[src/rtl/mem_scan_pkg.sv]
// Shared types and default sizing for the memory scan controller.
// Optional looping mode is selected with MEM_SCAN_WRAP_EN (see mem_scan_ctrl).
package mem_scan_pkg;

    localparam int MEM_DEPTH = 16;
    localparam int MEM_AW    = 4;
    localparam int MEM_DW    = 8;

    typedef enum logic [1:0] {
        IDLE,
        RESTART,
        WAIT,
        ADVANCE
    } scan_state_t;

endpackage

[src/rtl/edge_rise_det.sv]
// Registered rising-edge detector: rise is high in the first cycle sig_in
// is seen high after being low at the previous clock edge.
module edge_rise_det (
    input  logic clk,
    input  logic reset,
    input  logic sig_in,
    output logic rise
);

    logic sig_d;
    logic sig_q;

    always_comb begin
        sig_d = sig_in;
    end

    always_ff @(posedge clk or posedge reset) begin
        if (reset) begin
            sig_q <= 1'b0;
        end else begin
            sig_q <= sig_d;
        end
    end

    assign rise = sig_in & ~sig_q;

endmodule

[src/rtl/mem_scan_ctrl.sv]
// Register-file memory written from switches and scanned one entry per
// timer expiry. Define MEM_SCAN_WRAP_EN to loop the scan continuously.
module mem_scan_ctrl
    import mem_scan_pkg::*;
#(
    parameter int DEPTH = MEM_DEPTH,
    parameter int AW    = MEM_AW,
    parameter int DW    = MEM_DW
) (
    input  logic          clk,
    input  logic          reset,
    input  logic          wr_en,
    input  logic [AW-1:0] wr_addr,
    input  logic [DW-1:0] wr_data,
    input  logic          scan_start,
    input  logic          timeout,
    output logic          timer_restart,
    output logic [AW-1:0] rd_addr,
    output logic [DW-1:0] rd_data,
    output logic          scanning,
    output logic          done
);

    scan_state_t   state_q;
    scan_state_t   state_d;
    logic [AW-1:0] rd_addr_q;
    logic [AW-1:0] rd_addr_d;
    logic [DW-1:0] rd_data_q;
    logic [DW-1:0] rd_data_d;
    logic [DW-1:0] mem_q [DEPTH];
    logic [DW-1:0] mem_d [DEPTH];
    logic          tmo_rise;
    logic          last_addr;

    // Only a fresh expiry edge counts; the sticky timeout level is ignored.
    edge_rise_det u_tmo_edge (
        .clk    (clk),
        .reset  (reset),
        .sig_in (timeout),
        .rise   (tmo_rise)
    );

    assign last_addr = (rd_addr_q == AW'(DEPTH - 1));

    // Read data looks at the post-write memory image so a write to the
    // displayed address shows up without an extra cycle of stale data.
    always_comb begin
        mem_d = mem_q;
        if (wr_en) begin
            mem_d[wr_addr] = wr_data;
        end
        rd_data_d = mem_d[rd_addr_q];
    end

    always_ff @(posedge clk or posedge reset) begin
        if (reset) begin
            for (int i = 0; i < DEPTH; i++) begin
                mem_q[i] <= '0;
            end
            rd_data_q <= '0;
        end else begin
            mem_q     <= mem_d;
            rd_data_q <= rd_data_d;
        end
    end

    always_ff @(posedge clk or posedge reset) begin
        if (reset) begin
            state_q   <= IDLE;
            rd_addr_q <= '0;
        end else begin
            state_q   <= state_d;
            rd_addr_q <= rd_addr_d;
        end
    end

    always_comb begin
        state_d   = state_q;
        rd_addr_d = rd_addr_q;
        case (state_q)
            IDLE: begin
                if (scan_start) begin
                    rd_addr_d = '0;
                    state_d   = RESTART;
                end
            end
            RESTART: begin
                state_d = WAIT;
            end
            WAIT: begin
                // A restart request takes priority over a coincident expiry.
                if (scan_start) begin
                    rd_addr_d = '0;
                    state_d   = RESTART;
                end else if (tmo_rise) begin
                    state_d = ADVANCE;
                end
            end
            ADVANCE: begin
                if (last_addr) begin
`ifdef MEM_SCAN_WRAP_EN
                    rd_addr_d = '0;
                    state_d   = RESTART;
`else
                    state_d   = IDLE;
`endif
                end else begin
                    rd_addr_d = rd_addr_q + AW'(1);
                    state_d   = RESTART;
                end
            end
            default: begin
                state_d = IDLE;
            end
        endcase
    end

    always_comb begin
        timer_restart = 1'b0;
        scanning      = 1'b0;
        done          = 1'b0;
        case (state_q)
            RESTART: begin
                timer_restart = 1'b1;
                scanning      = 1'b1;
            end
            WAIT: begin
                scanning = 1'b1;
            end
            ADVANCE: begin
                scanning = 1'b1;
                done     = last_addr;
            end
            default: begin
                scanning = 1'b0;
            end
        endcase
    end

    assign rd_addr = rd_addr_q;
    assign rd_data = rd_data_q;

endmodule

[config.mk]
export PLATFORM = asap7
export DESIGN_NAME = mem_scan_ctrl
export DESIGN_NICKNAME = d
export VERILOG_FILES = /design/src/rtl/mem_scan_pkg.sv /design/src/rtl/edge_rise_det.sv /design/src/rtl/mem_scan_ctrl.sv
export SDC_FILE = /design/constraint.sdc
export NUM_CORES = 1
export LEC_CHECK = 0
export BUFFER_PORTS_ARGS = -buffer_cell BUFx2_ASAP7_75t_R
export CORE_MARGIN = 0.75
export CORE_UTILIZATION = 30
export CORNER = TC
export DETAILED_ROUTE_END_ITERATION = 8
export GPL_TIMING_DRIVEN = 0
export REMOVE_ABC_BUFFERS = 1
export SLEW_MARGIN = 20
export SYNTH_ARGS = -nofsm -noshare
export SYNTH_HDL_FRONTEND = slang
export SYNTH_SLANG_ARGS = --single-unit
[constraint.sdc]
# times in ps, capacitances in fF
create_clock -name clk -period 390 [get_ports clk]
set_input_delay 0 -clock clk [delete_from_list [all_inputs] [get_ports clk]]
set_output_delay 0 -clock clk [all_outputs]
set_load 10 [all_outputs]
After elaboration in Yosys (flattened, before gate mapping)
Cells that the tools add are included.
{"block": "totals", "regBits": 143, "in_bits": 17, "output_inout_bits": 15, "wordCells": 61}
{"block": "classes", "n_addsub": 1, "n_lt_le_gt_ge": 3, "n_eq_ne": 8, "n_mux": 18, "bitwise": 4, "n_reduce_logical": 7}
{"op": "128-bit bitwise mux", "n": 1}
{"op": "128-bit 2-to-1 mux", "n": 1}
{"op": "8-bit binary-select mux with 4-bit select", "n": 1}
{"op": "8-bit demux with 4-bit select", "n": 1}
{"op": "8-bit 2-to-1 mux", "n": 3}
{"op": "5-bit greater-or-equal comparator (second input constant)", "n": 2}
{"op": "4-bit NOT with 5-bit output", "n": 2}
{"op": "4-bit 2-to-1 mux", "n": 2}
{"op": "2-bit one-hot mux with 4 select lines", "n": 1}
{"op": "4-bit one-hot mux with 2 select lines", "n": 1}
{"op": "2-bit 2-to-1 mux", "n": 3}
{"op": "5-bit by 1-bit < comparator with 1-bit output (second input constant)", "n": 1}
{"op": "4-bit by 1-bit adder with 4-bit output (second input constant)", "n": 1}
{"op": "2-bit equality test (second input constant)", "n": 2}
{"op": "4-bit equality test (second input constant)", "n": 1}
{"op": "1-bit 2-to-1 mux", "n": 4}
{"op": "2-bit != test (second input constant)", "n": 2}
{"op": "3-bit != test (second input constant)", "n": 1}
{"op": "3-bit AND reduction", "n": 1}
{"op": "3-bit OR reduction", "n": 1}
{"op": "2-bit by 1-bit equality test with 1-bit output (second input constant)", "n": 1}
{"op": "2-bit logical NOT", "n": 1}
{"op": "2-bit by 1-bit != test with 1-bit output (second input constant)", "n": 1}
{"op": "2-bit AND reduction", "n": 1}
{"op": "5 further kinds", "n": 5}

Longest topological paths before layout
{"block": "depth", "depth_word": 10, "depth_mapped": 9, "depth_no_buf": 6}

Hierarchy
A second synthesis with hierarchy kept.
{"block": "unflattened", "hier_cells": 851, "area_unflattened_um2": 121.583}
{"module": "mem_scan_ctrl", "instances": 1, "cells_each": 847, "area_each_um2": 120.970, "seq_area_each_um2": 53.829}
{"module": "edge_rise_det", "instances": 1, "cells_each": 4, "area_each_um2": 0.612, "seq_area_each_um2": 0.379}

Worst setup path after synthesis
OpenSTA, ideal clock, no wires.
{"block": "synth_timing", "path_type": "register to register", "startpoint": "register rd_addr_q[0], in the netlist rd_addr[0]", "endpoint": "register rd_data_q[7], in the netlist rd_data[7]", "setup_time_ps": 24.5, "t_arrival_ps": 291.1, "required_ps": 365.5, "path_slack_ps": 74.4, "path_stages_with_launch": 9, "n_path_buf": 3, "synth_period_minus_slack_ps": 315.6, "path_cell_list": "DFFASRHQNx1 -> BUFx2 -> INVx1 -> BUFx2 -> BUFx2 -> AND3x1 -> OR4x1 -> AO32x1 -> OAI21x1"}
{"block": "synth_via", "elab_chain_cells": 4}
{"element": "from (decl)", "line_no": "mem_scan_ctrl.sv:26", "source": "logic [AW-1:0] rd_addr_q;"}
{"element": "from (signal assigned)", "line_no": "mem_scan_ctrl.sv:73", "source": "rd_addr_q <= rd_addr_d;"}
{"element": "4-bit NOT with 5-bit output (not written as such)", "line_no": "mem_scan_ctrl.sv:52", "source": "rd_data_d = mem_d[rd_addr_q];"}
{"element": "8-bit binary-select mux with 4-bit select", "line_no": "mem_scan_ctrl.sv:52"}
{"element": "8-bit 2-to-1 mux (not written as such) (2 in series)", "line_no": "mem_scan_ctrl.sv:52"}
{"element": "via rd_data_d[7]", "line_no": "mem_scan_ctrl.sv:29", "source": "logic [DW-1:0] rd_data_d;"}
{"element": "to (signal assigned)", "line_no": "mem_scan_ctrl.sv:63", "source": "rd_data_q <= rd_data_d;"}
{"element": "to (decl)", "line_no": "mem_scan_ctrl.sv:28", "source": "logic [DW-1:0] rd_data_q;"}
The timed path passes the listed nets, and every way through them passes these cells. The select of a mux whose other input is x is not followed.
A chain may end at the register's enable or synchronous reset.

Final worst setup path
{"block": "layout_timing", "startpoint": "input port wr_addr[3]", "endpoint": "register rd_data_q[6], in the netlist rd_data[6]"}
{"block": "layout_via", "elab_chain_cells": 10, "word_cells_on_any_way": 11, "cone_classes": "order compare: 2; mux: 7; bitwise: 1; reduce/logical: 1"}
{"element": "from (decl)", "line_no": "mem_scan_ctrl.sv:13", "source": "input logic [AW-1:0] wr_addr,"}
{"element": "4-bit NOT with 5-bit output (not written as such) (*)", "line_no": "mem_scan_ctrl.sv:50", "source": "mem_d[wr_addr] = wr_data;"}
{"element": "5-bit greater-or-equal comparator (not written as such) or 5-bit by 1-bit < comparator with 1-bit output (tied branches)", "line_no": "mem_scan_ctrl.sv:50"}
{"element": "1-bit logical AND (not written as such)", "line_no": "mem_scan_ctrl.sv:50"}
{"element": "8-bit 2-to-1 mux (not written as such)", "line_no": "mem_scan_ctrl.sv:50"}
{"element": "8-bit demux with 4-bit select (*)", "line_no": "mem_scan_ctrl.sv:50"}
{"element": "128-bit bitwise mux (*)", "line_no": "mem_scan_ctrl.sv:50"}
{"element": "128-bit 2-to-1 mux (*)", "line_no": "mem_scan_ctrl.sv:49", "source": "if (wr_en) begin"}
{"element": "8-bit binary-select mux with 4-bit select (*)", "line_no": "mem_scan_ctrl.sv:52"}
{"element": "8-bit 2-to-1 mux (not written as such) (*) (2 in series)", "line_no": "mem_scan_ctrl.sv:52"}
{"element": "via rd_data_d[6]", "line_no": "mem_scan_ctrl.sv:29"}
Mark *: on every way through the listed nets, which the timed path passes. The rest lies on a longest branch. The select of a mux whose other input is x is not followed.

==> results.toml <==
[synthesis]
ys_ff_latch = 143
syn_avg_cell_area_um2 = 0.146
synth_top_area_share_pct = 44.9
netlist_area_um2 = 121
yosys_warnings = 1
ys_top_cells_by_area = "DFFASRHQNx1, NAND2x1, NOR2x1"
syn_inst = 829
synth_cell_type_count = 31
ys_seq_area_share_pct = 44.9
yosysTopAreaCell = "DFFASRHQNx1"

[route]
drc_errors = 0
antenna_left = 0
dr_total_vias = 9079
firstDrtPassIters = 4
wl_per_cell_um = 2.64
via_per_inst = 7.79
wl_um = 3080
drtIter0Drc = 266

[critical_path]
cp-end-kind = "register"
cp-start-kind = "input pin"
crit_fanout = 23
crit_arrival_ps = 431
cp_cell_sequence = "BUFx2 > BUFx2 > AND3x1 > AND3x1 > NOR2x1 > OA33x2 > AO221x1 > OAI21x1"
worstSetupPathType = "in2reg"
slowest_delay_ps = 122
crit_slowest_cell = "AND3x1"
required_ps = 442

[floorplan]
num_rows = 74
die_y_um = 21.6
dieArea_um2 = 465
core_um2 = 400
start_util_pct = 30.1
die_w_um = 21.6
num_io_pins = 32

[power]
p_sw_share_pct = 36.2
pwr-share-seq_pct = 35.5
power.density_nw_per_um2 = 12400
clockPowerShare_pct = 24.7
total_power_mw = 1.74
p_leak_nw = 98.3
p_switching_uw = 630
intPower_mw = 1.11
ir_drop_mv = 3.20
comb_power_share_pct = 39.8

[sta]
slew_viol_final = 0
tightestPinTransition_ps = 205
setup_tns_ps = 0
period_share_pct = 97.4
finalHoldViolCount = 0
period_needed_ps = 380
clock.fmax_mhz = 2630
rsz0062_at_grt = "no"
maxSlewHeadroom_pct = 35.9
fin_ws_ps = 10.3
finalSetupViolCount = 0
clock_skew_ps = 6.54

[clock_network]
h-tree-depth = 4
path_clk_slew_ps = 16
cts-root-buf = "BUFx4"
cts_tree = "built"
numCtsBuffers = 17
clockBufferDepth = 2
cts_sinks = 143
worstSkewPairLatency_ps = 87

[run_status]
status = "finished clean"

[grt]
grt_max_degree = 44
grtUsageTotal_pct = 8.10
overflow = 0
grt_pass1_vias = 7941
grt_pass1_wl_um = 4660

[min_path]
worstHoldPathType = "in2reg"

[final_layout]
nets = 1023
syn_to_final_growth_pct = 16.0
final_area_um2 = 140
drive_above_1_share_pct = 26.3
final_core_util_pct = 35.0
antennaDiodeCount = 0
final_cell_mix = "DFFASRHQNx1, TIEHIx1, BUFx2, NAND2x1, NOR2x1"

[place]
portBuffers = 31
dpl.hpwl_um = 1970
pre_cts_slack_ps = -51.7
gp_congestion = 0.569
dpl_cell_area_um2 = 131

[job]
drv_cap = 0
final cells by class:
class | count | area [um^2]
fill | 1900 | 260
multi-input combinational | 572 | 58.6
sequential | 143 | 54.2
timing repair buffer | 99 | 9.86
tie | 143 | 6.25
clock buffer | 25 | 4.71
tap | 148 | 4.32
inverter | 30 | 1.43
clock inverter | 6 | 0.525
stage by stage:
step / cells / hold WS (ps)
global placement: 1067 / 7.73
finish: 1166 / 4.22
CTS: 1166 / 0.685
floorplan: 888 / -10.4
detailed placement: 1089 / 7.17
global route: 1166 / 1.92
critical path, delay by kind of cell:
kind | cells | cell delay (ps)
simple gates | 3 | 259
buf+inv | 2 | 64
compound gates | 3 | 98
power by group through the flow:
stage	Combinational, mW	Clock [mW]	Sequential, mW
2_1_floorplan	0.524	0	0.637
3_3_place_gp	0.627	0	0.655
3_5_place_dp	0.661	0	0.631
4_1_cts	0.689	0.434	0.617
5_1_grt	0.720	0.448	0.623
6_report	0.692	0.430	0.617
Yosys cell counts:
| cell type | instances |
|---|---|
| DFFASRHQNx1 | 143 |
| NAND2x1 | 75 |
| BUFx2 | 73 |
| NOR2x1 | 66 |
| AND3x1 | 60 |
| OA21x2 | 51 |
| AO21x1 | 46 |
| AND2x2 | 44 |
| OR4x1 | 41 |
| OAI22x1 | 32 |
| INVx1 | 27 |
| OR3x1 | 25 |
| AO32x1 | 21 |
| OA33x2 | 16 |
| OAI21x1 | 16 |
| AND4x1 | 12 |
| AOI21x1 | 12 |
| OR2x2 | 12 |
| AO221x1 | 11 |
| AOI221x1 | 11 |
| OR5x1 | 8 |
| BUFx3 | 5 |
| BUFx6f | 5 |
| OA211x2 | 5 |
| AND5x1 | 4 |
| INVx2 | 3 |
| AND5x2 | 1 |
| NAND2x2 | 1 |
| NAND3x1 | 1 |
| OR3x2 | 1 |
| TIEHIx1 | 1 |
final timing paths:
check,from,endpoint,slack [ps],cells past startpoint
hold / removal,wr_addr[1],mem_q[86]$_DFF_PP0_,4,5
hold reg to reg,mem_q[110]$_DFF_PP0_,mem_q[110]$_DFF_PP0_,54,1
max in group asynchronous,reset,mem_q[75]$_DFF_PP0_,289,8
setup / recovery,wr_addr[3],rd_data[6]$_DFF_PP0_,10,8
min in group asynchronous,reset,mem_q[95]$_DFF_PP0_,12,7
setup reg to reg,rd_addr[1]$_DFFE_PP0P_,rd_data[6]$_DFF_PP0_,15,5
state kept, by name (all words and copies together), names as in the netlist:
| name | count |
|---|---|
| mem_q | 128 |
| state_q | 2 |
| rd_data | 8 |
| rd_addr | 4 |
| u_tmo_edge.sig_q | 1 |
cell families (layout without fill, tap and decap cells):
logic type / after synthesis / in the layout / synth area share [%]
other cells: 1 / 143 / 0.0363
flops: 143 / 143 / 44.9
buf+inv: 113 / 160 / 6.50
simple gates: 351 / 351 / 26.7
compound gates: 221 / 221 / 21.9
repair_timing:
item	in CTS	in global routing
resized for setup	1	0
hold endpoints to repair	219	0
hold buffers	43	0
setup buffers	3	0
setup endpoints to repair	2	0
layer usage:
layer | routed length (um) | global-route usage [%] | vias up
M1 | - | - | 3218
M2 | 1220 | 20.2 | 5194
M3 | 1500 | 15.8 | 609
M4 | 295 | 2.15 | 58
M5 | 52 | 1.50 | 0
M6 | 0 | 0 | 0
M7 | 0 | 0 | -
No activity file was read; power rests on OpenSTA's default activity.
